<file path="config.mk">
export PLATFORM = ihp-sg13g2
export DESIGN_NAME = scan_decoder
export DESIGN_NICKNAME = d
export VERILOG_FILES = /design/src/rtl/scan_decoder.sv
export SDC_FILE = /design/constraint.sdc
export NUM_CORES = 1
export LEC_CHECK = 0
export BUFFER_PORTS_ARGS = -buffer_cell sg13g2_buf_4
export CORE_UTILIZATION = 40
export CTS_CLUSTER_DIAMETER = 80
export CTS_CLUSTER_SIZE = 7
export DETAILED_ROUTE_END_ITERATION = 7
export SYNTH_ARGS = -nofsm -noshare
export SYNTH_HDL_FRONTEND = slang
export SYNTH_SLANG_ARGS = --single-unit
</file>
<file path="constraint.sdc">
create_clock -name clock -period 2.6 [get_ports clock]
set_input_delay 0.13 -clock clock [delete_from_list [all_inputs] [get_ports clock]]
set_output_delay 0.13 -clock clock [all_outputs]
set_load 0.01 [all_outputs]
</file>
<file path="src/rtl/scan_decoder.sv">
// scan_decoder: registered one-hot (or one-cold) channel decoder with a
// prescaled auto-scan sequencer, manual channel select, per-channel skip
// mask, selectable output polarity and dead-time blanking between steps.
// Typical use: driving multiplexed display digit enables.
module scan_decoder #(
  parameter int SEL_WIDTH   = 2,
  parameter int PRESCALE    = 50000,
  parameter int DEAD_CYCLES = 0,
  parameter int ACTIVE_LOW  = 0
) (
  input  logic                      clock,
  input  logic                      resetN,
  input  logic                      enable,
  input  logic                      manualMode,
  input  logic [SEL_WIDTH-1:0]      selectIn,
  input  logic [(2**SEL_WIDTH)-1:0] channelMask,
  output logic [(2**SEL_WIDTH)-1:0] signalOut,
  output logic [SEL_WIDTH-1:0]      indexOut,
  output logic                      stepPulse
);

  localparam int N      = 2**SEL_WIDTH;
  localparam int PRE_W  = (PRESCALE > 1) ? $clog2(PRESCALE) : 1;
  localparam int DEAD_W = (DEAD_CYCLES > 0) ? $clog2(DEAD_CYCLES + 1) : 1;

  localparam logic [PRE_W-1:0]  PRE_MAX   = PRE_W'(PRESCALE - 1);
  localparam logic [DEAD_W-1:0] DEAD_LOAD = DEAD_W'(DEAD_CYCLES);
  localparam logic [N-1:0]      INACTIVE  = (ACTIVE_LOW != 0) ? {N{1'b1}} : {N{1'b0}};

  logic [SEL_WIDTH-1:0] r_index;
  logic [PRE_W-1:0]     r_pre;
  logic [DEAD_W-1:0]    r_dead;
  logic [N-1:0]         r_signal;
  logic                 r_step;

  logic                 w_found;
  logic [SEL_WIDTH-1:0] w_searchIndex;
  logic                 w_tick;
  logic [SEL_WIDTH-1:0] w_nextIndex;
  logic [PRE_W-1:0]     w_nextPre;
  logic [DEAD_W-1:0]    w_nextDead;
  logic                 w_change;
  logic                 w_assert;
  logic [N-1:0]         w_onehot;
  logic [N-1:0]         w_nextSignal;

  // Circular search for the nearest enabled channel after the current one;
  // iterating from the far end lets the closest hit overwrite the others,
  // and offset N wraps back onto the current index itself.
  always_comb begin
    w_found       = 1'b0;
    w_searchIndex = r_index;
    for (int k = N; k >= 1; k--) begin
      if (channelMask[r_index + SEL_WIDTH'(k)]) begin
        w_found       = 1'b1;
        w_searchIndex = r_index + SEL_WIDTH'(k);
      end
    end
  end

  // Next-state logic: index, prescaler, dead counter and output pattern.
  always_comb begin
    w_tick      = (r_pre == PRE_MAX);
    w_nextIndex = r_index;
    w_nextPre   = r_pre;
    w_nextDead  = r_dead;
    w_change    = 1'b0;
    if (enable) begin
      if (manualMode) begin
        w_nextIndex = selectIn;
        w_nextPre   = '0;
      end else begin
        w_nextPre = w_tick ? '0 : r_pre + PRE_W'(1);
        if (w_tick && w_found) begin
          w_nextIndex = w_searchIndex;
        end
      end
      w_change = (w_nextIndex != r_index);
      if (w_change) begin
        w_nextDead = DEAD_LOAD;
      end else if (r_dead != '0) begin
        w_nextDead = r_dead - DEAD_W'(1);
      end
    end
    w_assert     = enable && channelMask[w_nextIndex] && (w_nextDead == '0);
    w_onehot     = N'(1) << w_nextIndex;
    w_nextSignal = w_assert ? (INACTIVE ^ w_onehot) : INACTIVE;
  end

  // State and output registers with synchronous active-low reset.
  always_ff @(posedge clock) begin
    if (!resetN) begin
      r_index  <= '0;
      r_pre    <= '0;
      r_dead   <= '0;
      r_signal <= INACTIVE;
      r_step   <= 1'b0;
    end else begin
      r_index  <= w_nextIndex;
      r_pre    <= w_nextPre;
      r_dead   <= w_nextDead;
      r_signal <= w_nextSignal;
      r_step   <= w_change;
    end
  end

  assign signalOut = r_signal;
  assign indexOut  = r_index;
  assign stepPulse = r_step;

endmodule

</file>
==> results of run 1 <==
## per-layer routing
layer | routed length, um | GRT usage, % | share of wire (%) | vias up
Metal3 | 2161 | 7.984 | 46 | 26
Metal2 | 2457 | 12.24 | 52 | 613
Metal5 | 0 | 0 | 0 | -
Metal4 | 81 | 0 | 1.7 | 0
Metal1 | - | - | - | 733
## sequential cells by signal, summed over array words and instances, names as in the netlist
name,flops
r_pre,16
signalOut,4
indexOut,2
stepPulse,1
## layout make-up
class | instances | area, um^2
clock buffers | 5 | 72.58
inverters | 10 | 58.06
repair buffers | 25 | 297.6
flip-flops and latches | 23 | 1127
multi-input cells | 141 | 1377
fillers | 397 | 3335
clock inverters | 1 | 5.443
tie cells | 23 | 166.9
## kinds of logic after synthesis
kind of cell,Yosys count,synth area share [%]
AOI/OAI and AO/OA,46,16.49
xor gates and xnor gates,1,0.5476
buffers and inverters,17,5.271
DFF,23,42.51
muxes,3,2.875
other,1,0.2738
and+or+nand+nor,91,32.03
## per-stage QoR
step | setup slack, ns | instances | power [uW] | cell area, um^2 | util, %
after global placement | 1.049 | 222 | 556.0 | 3026 | 47.00
after detailed placement | 1.023 | 222 | 556.2 | 3026 | 47.00
after CTS | 1.009 | 228 | 708.6 | 3104 | 48.21
after floorplan | 1.161 | 204 | 533.3 | 2811 | -
final | 0.9951 | 228 | 705.8 | 3104 | 48.21
after global routing | 0.8667 | 228 | 727.7 | 3104 | 48.21
## worst register-to-register path: stages, from the launching register on
cell and delay, ns:
dfrbpq_1 0.24, and4_2 0.22, nand4_1 0.30, nor4_2 0.23, mux2_2 0.22, nor2_1 0.10, and4_1 0.17
## final timing paths
check	to	cells past startpoint	slack (ns)	start
setup / recovery	signalOut[2]	6	1.0	r_pre[0]
hold reg to reg	r_pre[3]	2	0.32	r_pre[3]
setup reg to reg	signalOut[2]	6	1.0	r_pre[0]
hold / removal	signalOut[0]	3	0.09	channelMask[0]
## layout by cell type, fill, tap and decap left out
master | netlist | final
a21o_1 | 3 | 3
a21oi_1 | 21 | 21
a221oi_1 | 1 | 1
a22oi_1 | 2 | 2
and2_1 | 4 | 4
and3_1 | 3 | 3
and4_1 | 3 | 3
and4_2 | 1 | 1
buf_1 | 4 | 9
buf_4 | 2 | 21
dfrbpq_1 | 23 | 23
inv_1 | 8 | 9
inv_2 | 2 | 2
mux2_1 | 1 | 1
mux2_2 | 1 | 1
mux4_1 | 1 | 1
nand2_1 | 13 | 13
nand2b_1 | 2 | 2
nand3_1 | 7 | 7
nand3b_1 | 4 | 4
nand4_1 | 5 | 5
nor2_1 | 23 | 23
nor2b_1 | 8 | 8
nor3_1 | 8 | 8
nor4_1 | 4 | 4
nor4_2 | 1 | 1
o21ai_1 | 19 | 19
or2_1 | 2 | 2
or2_2 | 1 | 1
or3_1 | 1 | 1
or4_1 | 1 | 1
tiehi | 1 | 23
xnor2_1 | 1 | 1
## report_power, final
part,internal (uW),switching [uW],total (uW)
Clock,72.2,83.0,155
Sequential,483,2.80,486
Combinational,27.7,36.9,64.7
Total,583,123,706
==> impl_metrics.tcl, run 1 <==
set metrics [dict create \
    post-cts-setup-buffers 0 \
    die_h_um 116.4 \
    die_area_um2 13550 \
    hold_viol 0 \
    ant_nets 0 \
    ys_seq_area_share_pct 42.51 \
    fin_crit_ns 1.605 \
    slew_headroom_pct 86.32 \
    cts_buffer_depth 2 \
    maxSlewViolCount 0 \
    drt-initial-drc-count 84 \
    num_io_pins 17 \
    hold_slack_ns 0.09191 \
    worstMarginPinSlew_ns 0.3429 \
    clock_latency_ns 0.20 \
    synth_area_um2 2651 \
    crit_path_max_fanout 8 \
    syn_to_final_growth_pct 17.11 \
    io_buffers 16 \
    crit_chain "and4_2 -> nand4_1 -> nor4_2 -> mux2_2 -> nor2_1 -> and4_1" \
    crit_path_top_delay_cell "nand4_1" \
    numCtsBuffers 5 \
    drv_fanout 0 \
    maxCapViolCount 0 \
    critPathLaunchType "register" \
    fin_skew_ns 0.009604 \
    ir_drop_uv 1031 \
    outcome "finished, final reports clean" \
    ys_top_cells_by_area "dfrbpq_1, a21oi_1, o21ai_1, nor2_1, nand2_1" \
    finalSetupViolations 0 \
    drc 0 \
    layout-drive-gt1-share_pct 11.84 \
    arrival_ns 1.68 \
    cts.repair.resized 0 \
    power_per_cell_area_nw_per_um2 227.4 \
    drtPass1Iterations 4 \
    grt_max_degree 9 \
    htree_levels 2 \
    vias 1372 \
    taps 0 \
    fmax_ghz 0.6231 \
    syn_avg_cell_area_um2 14.57 \
    max_stage_delay_ns 0.30 \
    grt_pass1_vias 1296 \
    cts_tree "done" \
    synth_common_cells "dfrbpq_1, nor2_1, a21oi_1" \
    end_kind "register" \
    grt_pass1_wl_um 7732 \
    fin_tns_setup_ns 0 \
    rsz0062_at_grt "false" \
    grt.total_usage_pct 4.920 \
    yosysTopAreaCell "dfrbpq_1" \
    diodes 0 \
    cts.clk_slew.worst_paths_ns 0.05 \
    antenna_found_initial 0 \
    ys.flop_type "dfrbpq_1" \
    crit_family "simple AND/OR/NAND/NOR gates" \
    num_rows 21 \
    cp.required_ns 2.68 \
    p_leak_uw 0.2187 \
    drt-vias-per-instance 6.018 \
    coreArea_um2 6439 \
    hp-class "in -> reg" \
    routed_wl_um 4700 \
    ys_seq_elements 23 \
    nNetsFinal 239 \
    finalCritPeriodShare_pct 61.73 \
    cts_root_buf "buf_4" \
    cp_num_buf_inv 0 \
    globalplace.congestion 0.4876 \
    ctsHoldBuffers 0 \
    wire_per_inst_um 20.61 \
    grt-ovfl-total 0 \
    dieWidth_um 116.4 \
    cts_sinks 23 \
    critPathKind "reg -> reg" \
    hpwl_um 3652 \
    start_util_pct 41.17 \
    synthCells 182 \
    synth_cell_types 34 \
    yosys_warnings 1 \
    yosys.area.top_type_share_pct 42.51 \
]
(Power assumes the default switching activity.)
==> run 2: changes to the inputs <==
--- a/config.mk
+++ b/config.mk
@@ -5,6 +5,7 @@
 export SDC_FILE = /design/constraint.sdc
 export NUM_CORES = 1
 export LEC_CHECK = 0
+export ABC_AREA = 1
 export BUFFER_PORTS_ARGS = -buffer_cell sg13g2_buf_4
 export CORE_UTILIZATION = 40
 export CTS_CLUSTER_DIAMETER = 80
==> constraint.sdc (replaced) <==
create_clock -name clock -period 1.3 [get_ports clock]
set_input_delay 0.065 -clock clock [delete_from_list [all_inputs] [get_ports clock]]
set_output_delay 0.065 -clock clock [all_outputs]
set_load 0.01 [all_outputs]
==> run 2 against run 1 <==
- the flow now finishes with violations (setup timing)
- final cell count up 48%
- die area is 5.1% higher
- area after synthesis increased by 7.4%
- combinational power rose to 3.4 times the previous value
- register-to-register slack worse by 1.2 ns
- critical path depth grew 10
- sequential share of layout area down 7.1 points
- worst hold slack worse by 0.038 ns
- worst setup slack lost 1.2 ns
- synthesized cell count increased by 29%
==> impl_metrics.tcl, run 2 <==
set metrics [dict create \
    outcome "finished with violations" \
    violations "setup timing" \
    ant_nets 0 \
    crit_family "simple AND/OR/NAND/NOR gates" \
    num_rows 21 \
    p_total_uw 1508 \
    drt-initial-drc-count 73 \
    end_kind "register" \
    antenna_found_initial 0 \
    globalplace.congestion 0.4355 \
    maxSlewViolCount 0 \
    syn_avg_cell_area_um2 12.17 \
    worst_path_most_repeated_cell "nand2_2" \
    final_cell_mix "buf_1, nand2_1, nand2_2" \
    hold_slack_ns 0.05423 \
    critPathKind "reg -> reg" \
    fin_crit_ns 1.466 \
    crit_chain "buf_8 -> nor2_1 -> nor2_2 -> nand2_2 -> nor2_2 -> nor2_2 -> nand3_1 -> nand2_1 -> nand3_1 -> nand2_2 -> nand2_2 -> nand2_1 -> nand2_2 -> nand2_2 -> nand3_1 -> nor2b_1" \
    fmax_ghz 0.6824 \
    arrival_ns 1.53 \
    ys.flop_type "dfrbpq_1" \
    start_util_pct 42.69 \
    cp.required_ns 1.37 \
    die_h_um 119.4 \
    worstMarginPinSlew_ns 0.2193 \
    max_stage_delay_ns 0.22 \
    rsz0062_at_grt "true" \
    grt_pass1_vias 1662 \
    dieWidth_um 119.4 \
    slew_headroom_pct 91.25 \
    synth_cell_types 23 \
    syn_to_final_growth_pct 37.22 \
    finalSetupViolations 10 \
    vias 1674 \
    yosys_warnings 1 \
    numCtsBuffers 5 \
    final_common_cell "buf_1" \
    drtPass1Iterations 4 \
    synth_comb_area_leader "simple AND/OR/NAND/NOR gates" \
    cts_sinks 23 \
    ir_drop_uv 2672 \
    num_io_pins 17 \
    cts_root_buf "buf_4" \
    ys_seq_area_share_pct 39.58 \
    die_area_um2 14250 \
    critPathLaunchType "register" \
    wire_per_inst_um 16.93 \
    fin_skew_ns 0.003134 \
    nNetsFinal 348 \
    setup_slack_ns -0.1655 \
    hpwl_um 4273 \
    largest_reg_flops 16 \
    synthCells 234 \
    layout-drive-gt1-share_pct 27.51 \
    clock_latency_ns 0.19 \
    largest-register "r_pre" \
    maxCapViolCount 0 \
    cp_num_buf_inv 1 \
    ys_seq_elements 23 \
    synth-xor-area-share_pct 2.040 \
    yosys.area.top_type_share_pct 39.58 \
    hp-class "in -> reg" \
    fill_cells 417 \
    grt-ovfl-total 0 \
    coreArea_um2 6668 \
    cts_buffer_depth 2 \
    ys_top_cells_by_area "dfrbpq_1, nand2_1, nor2_1, inv_1, nand3_1" \
    cts_tree "done" \
    grt_pass1_wl_um 9309 \
    power_per_cell_area_nw_per_um2 386.0 \
    synth-compound-area-share_pct 9.305 \
    routed_wl_um 5723 \
    io_buffers 16 \
    drv_fanout 0 \
    taps 0 \
    grt.total_usage_pct 5.818 \
    cts.clk_slew.worst_paths_ns 0.05 \
    p_leak_uw 0.1839 \
    yosys.area_share.simple_pct 39.96 \
    yosysTopAreaCell "dfrbpq_1" \
    drt-vias-per-instance 4.953 \
    ctsHoldBuffers 0 \
    hold_viol 0 \
    finalCritPeriodShare_pct 112.7 \
    crit_path_max_fanout 6 \
    seqCellArea_um2 1141 \
    crit_path_top_delay_cell "dfrbpq_2" \
    diodes 0 \
    synth.most_common_cell "nand2_1" \
    htree_levels 2 \
    multi_input_area_um2 1602 \
    synthMuxAreaShare_pct 0 \
    grt_max_degree 9 \
    synth_area_um2 2847 \
    drc 0 \
    synth_common_cells "nand2_1, inv_1, nor2_1" \
]
-- run 2: path summary, 6_finish.rpt --
path / end / slack (ns) / start / depth (start not counted)
max: signalOut[0] / -0.17 / indexOut[0] / 16
min: stepPulse / 0.05 / resetN / 3
max reg2reg: signalOut[0] / -0.17 / indexOut[0] / 16
min reg2reg: r_pre[15] / 0.37 / r_pre[15] / 2
-- run 2: tightest hold or removal path: stages --
cell and delay, ns:
buf_4 0.06, nand2_1 0.05, a21oi_1 0.04
-- run 2: report_power, final --
part / switching, uW / total (uW) / internal [uW]
clock: 160 / 313 / 153
sequential: 5.57 / 977 / 971
combinational: 123 / 218 / 94.8
-- run 2: cell type report --
| class | instances | share of cell area [%] |
|---|---|---|
| Clock inverter | 1 | 0.1393 |
| Inverter | 32 | 4.738 |
| Sequential cell | 23 | 29.22 |
| Clock buffer | 6 | 2.044 |
| Timing Repair Buffer | 80 | 18.58 |
| Tie cell | 23 | 4.273 |
| Multi-Input combinational cell | 173 | 41.01 |
-- run 2: through the flow --
stage	instances	utilization (%)	worst slack, ns	setup TNS [ns]	area [um^2]
finish	338	58.59	-0.1655	-0.8450	3906
global route	338	58.59	-0.3319	-2.456	3906
detailed placement	316	53.50	-0.1502	-0.7128	3567
CTS	335	56.65	-0.1013	-0.6315	3778
floorplan	256	-	-0.04251	-0.08081	3043
global placement	316	53.50	-0.1009	-0.4140	3567
-- run 2: cell families after synthesis --
logic type | count (synthesis)
and+or+nand+nor | 144
buffers and inverters | 37
AOI/OAI and AO/OA | 25
DFF | 23
xor gates and xnor gates | 4
other | 1
-- run 2: repair_timing --
item | 4_1_cts | 5_1_grt
setup endpoints to repair | 7 | 14
pin swaps | 6 | 20
gates resized for setup | 12 | 34
setup buffers | 12 | 9
-- run 2: routing by layer --
layer	share of wire [%]	global-route usage (%)	wire length, um
Metal5	0.087	0	5
Metal3	37	8.081	2113
Metal4	3.9	0	221
Metal2	59	16.18	3382
==> run 3: changes to the inputs <==
--- a/config.mk
+++ b/config.mk
@@ -11,6 +11,7 @@
 export CTS_CLUSTER_DIAMETER = 80
 export CTS_CLUSTER_SIZE = 7
 export DETAILED_ROUTE_END_ITERATION = 7
+export PLACE_DENSITY_LB_ADDON = 0.25
 export SYNTH_ARGS = -nofsm -noshare
 export SYNTH_HDL_FRONTEND = slang
 export SYNTH_SLANG_ARGS = --single-unit
==> run 3 against run 2 <==
- non-clock buffer count fell by 1
- the flow still finishes with violations (setup timing)
- combinational power rose by 2%
- clock skew barely moved
- critical path type unchanged
- wire length rose by 1.4%
- sequential power barely moved
- via count barely moved
- largest cell class unchanged
==> impl_metrics.tcl, run 3 (same netlist as run 2, synthesis figures left out) <==
set metrics [dict create \
    hold_viol 0 \
    layout-drive-gt1-share_pct 24.85 \
    grt-ovfl-total 0 \
    finalCritPeriodShare_pct 110.0 \
    outcome "finished with violations" \
    clock_latency_ns 0.19 \
    num_io_pins 17 \
    arrival_ns 1.50 \
    maxSlewViolCount 0 \
    hp-start "resetN" \
    diodes 0 \
    power_per_cell_area_nw_per_um2 392.0 \
    final_common_cell "buf_1" \
    largest-register "r_pre" \
    dieWidth_um 119.4 \
    drt-initial-drc-count 133 \
    end_kind "register" \
    worstMarginPinSlew_ns 0.2148 \
    final_cell_mix "buf_1, nand2_1, inv_1" \
    coreArea_um2 6668 \
    finalSetupViolations 11 \
    antenna_found_initial 0 \
    routed_wl_um 5801 \
    critPathLaunchType "register" \
    die_area_um2 14250 \
    grt.total_usage_pct 5.832 \
    numCtsBuffers 5 \
    grt_max_degree 9 \
    io_buffers 16 \
    slew_headroom_pct 91.43 \
    ctsHoldBuffers 0 \
    final_util_pct 58.37 \
    hp-class "in -> reg" \
    p_total_uw 1526 \
    cts.clk_slew.worst_paths_ns 0.05 \
    p_leak_uw 0.1837 \
    ant_nets 0 \
    cp.required_ns 1.37 \
    taps 0 \
    crit_path_max_fanout 8 \
    drc 0 \
    hpwl_um 4252 \
    cts_root_buf "buf_4" \
    num_rows 21 \
    wire_per_inst_um 17.16 \
    violations "setup timing" \
    drt-vias-per-instance 4.956 \
    drtPass1Iterations 4 \
    grt_pass1_wl_um 9352 \
    vias 1675 \
    rsz0062_at_grt "true" \
    cts_tree "done" \
    nNetsFinal 347 \
    cts_sinks 23 \
    fin_crit_ns 1.430 \
    htree_levels 2 \
    syn_to_final_growth_pct 36.71 \
    cts_buffer_depth 2 \
    stdcell_area_um2 3892 \
    ir_drop_uv 2965 \
    largest_reg_flops 16 \
    fill_cells 414 \
    critPathKind "reg -> reg" \
    fin_skew_ns 0.003611 \
    die_h_um 119.4 \
    start_util_pct 42.69 \
    drv_fanout 0 \
    placed_area_um2 3520 \
    globalplace.congestion 0.4355 \
    maxCapViolCount 0 \
    worstSetupStartpoint "indexOut[0]" \
    grt_pass1_vias 1654 \
    fmax_ghz 0.6995 \
    timing.rr.start "indexOut[0]" \
    setup_slack_ns -0.1296 \
    hold_slack_ns 0.04639 \
]
==> run 3: area by class of cell <==
class / count / area (um^2) / share of cell area, %
Tie cell: 23 / 166.9 / 4.289
Inverter: 32 / 181.4 / 4.662
Multi-Input combinational cell: 173 / 1604 / 41.21
Timing Repair Buffer: 79 / 711.2 / 18.28
Clock inverter: 1 / 5.443 / 0.1399
Clock buffer: 7 / 87.09 / 2.238
Sequential cell: 23 / 1136 / 29.18
==> run 3: worst paths after layout <==
kind	endpoint	cells after the start	slack, ns
max	signalOut[3]	14	-0.13
min	r_pre[10]	3	0.05
max reg2reg	signalOut[3]	14	-0.13
min reg2reg	r_pre[1]	2	0.31
==> run 3: report_power, final <==
| group | internal, uW | switching, uW |
|---|---|---|
| clock network | 162 | 165 |
| registers | 971 | 6.10 |
| logic | 95.7 | 126 |
==> run 3: timing repair <==
action,in CTS,in global routing
setup endpoints to repair,8,16
resized for setup,14,25
endpoints found under the hold margin,0,0
setup buffers,17,11
pin swaps,10,17
==> run 3: stage by stage <==
step | cells | TNS [ns] | worst slack, ns
detailed placement | 310 | -0.7553 | -0.1427
global route | 338 | -2.197 | -0.2549
global placement | 310 | -0.5826 | -0.1160
CTS | 335 | -0.6813 | -0.1084
floorplan | 256 | -0.08081 | -0.04251
finish | 338 | -0.7458 | -0.1296
==> run 3: worst max-delay path: stages, from the launching register on <==
cell      delay, ns
dfrbpq_2       0.22
buf_8          0.09
xor2_1         0.14
nand2_1        0.08
buf_1          0.08
nand3_1        0.04
nand2_1        0.06
nand3_1        0.06
buf_1          0.10
nand3_1        0.09
nand2_1        0.07
nand2_2        0.07
nand2_2        0.04
nand3_1        0.09
nor2b_1        0.07
==> run 3: routing by layer <==
metal   global-route usage [%]  vias to the layer above  wire [um]
Metal1                       -                      925          -
Metal2                   15.95                      685       3268
Metal3                   8.310                       65       2171
Metal4                       0                        0        361
Metal5                       0                        -          0
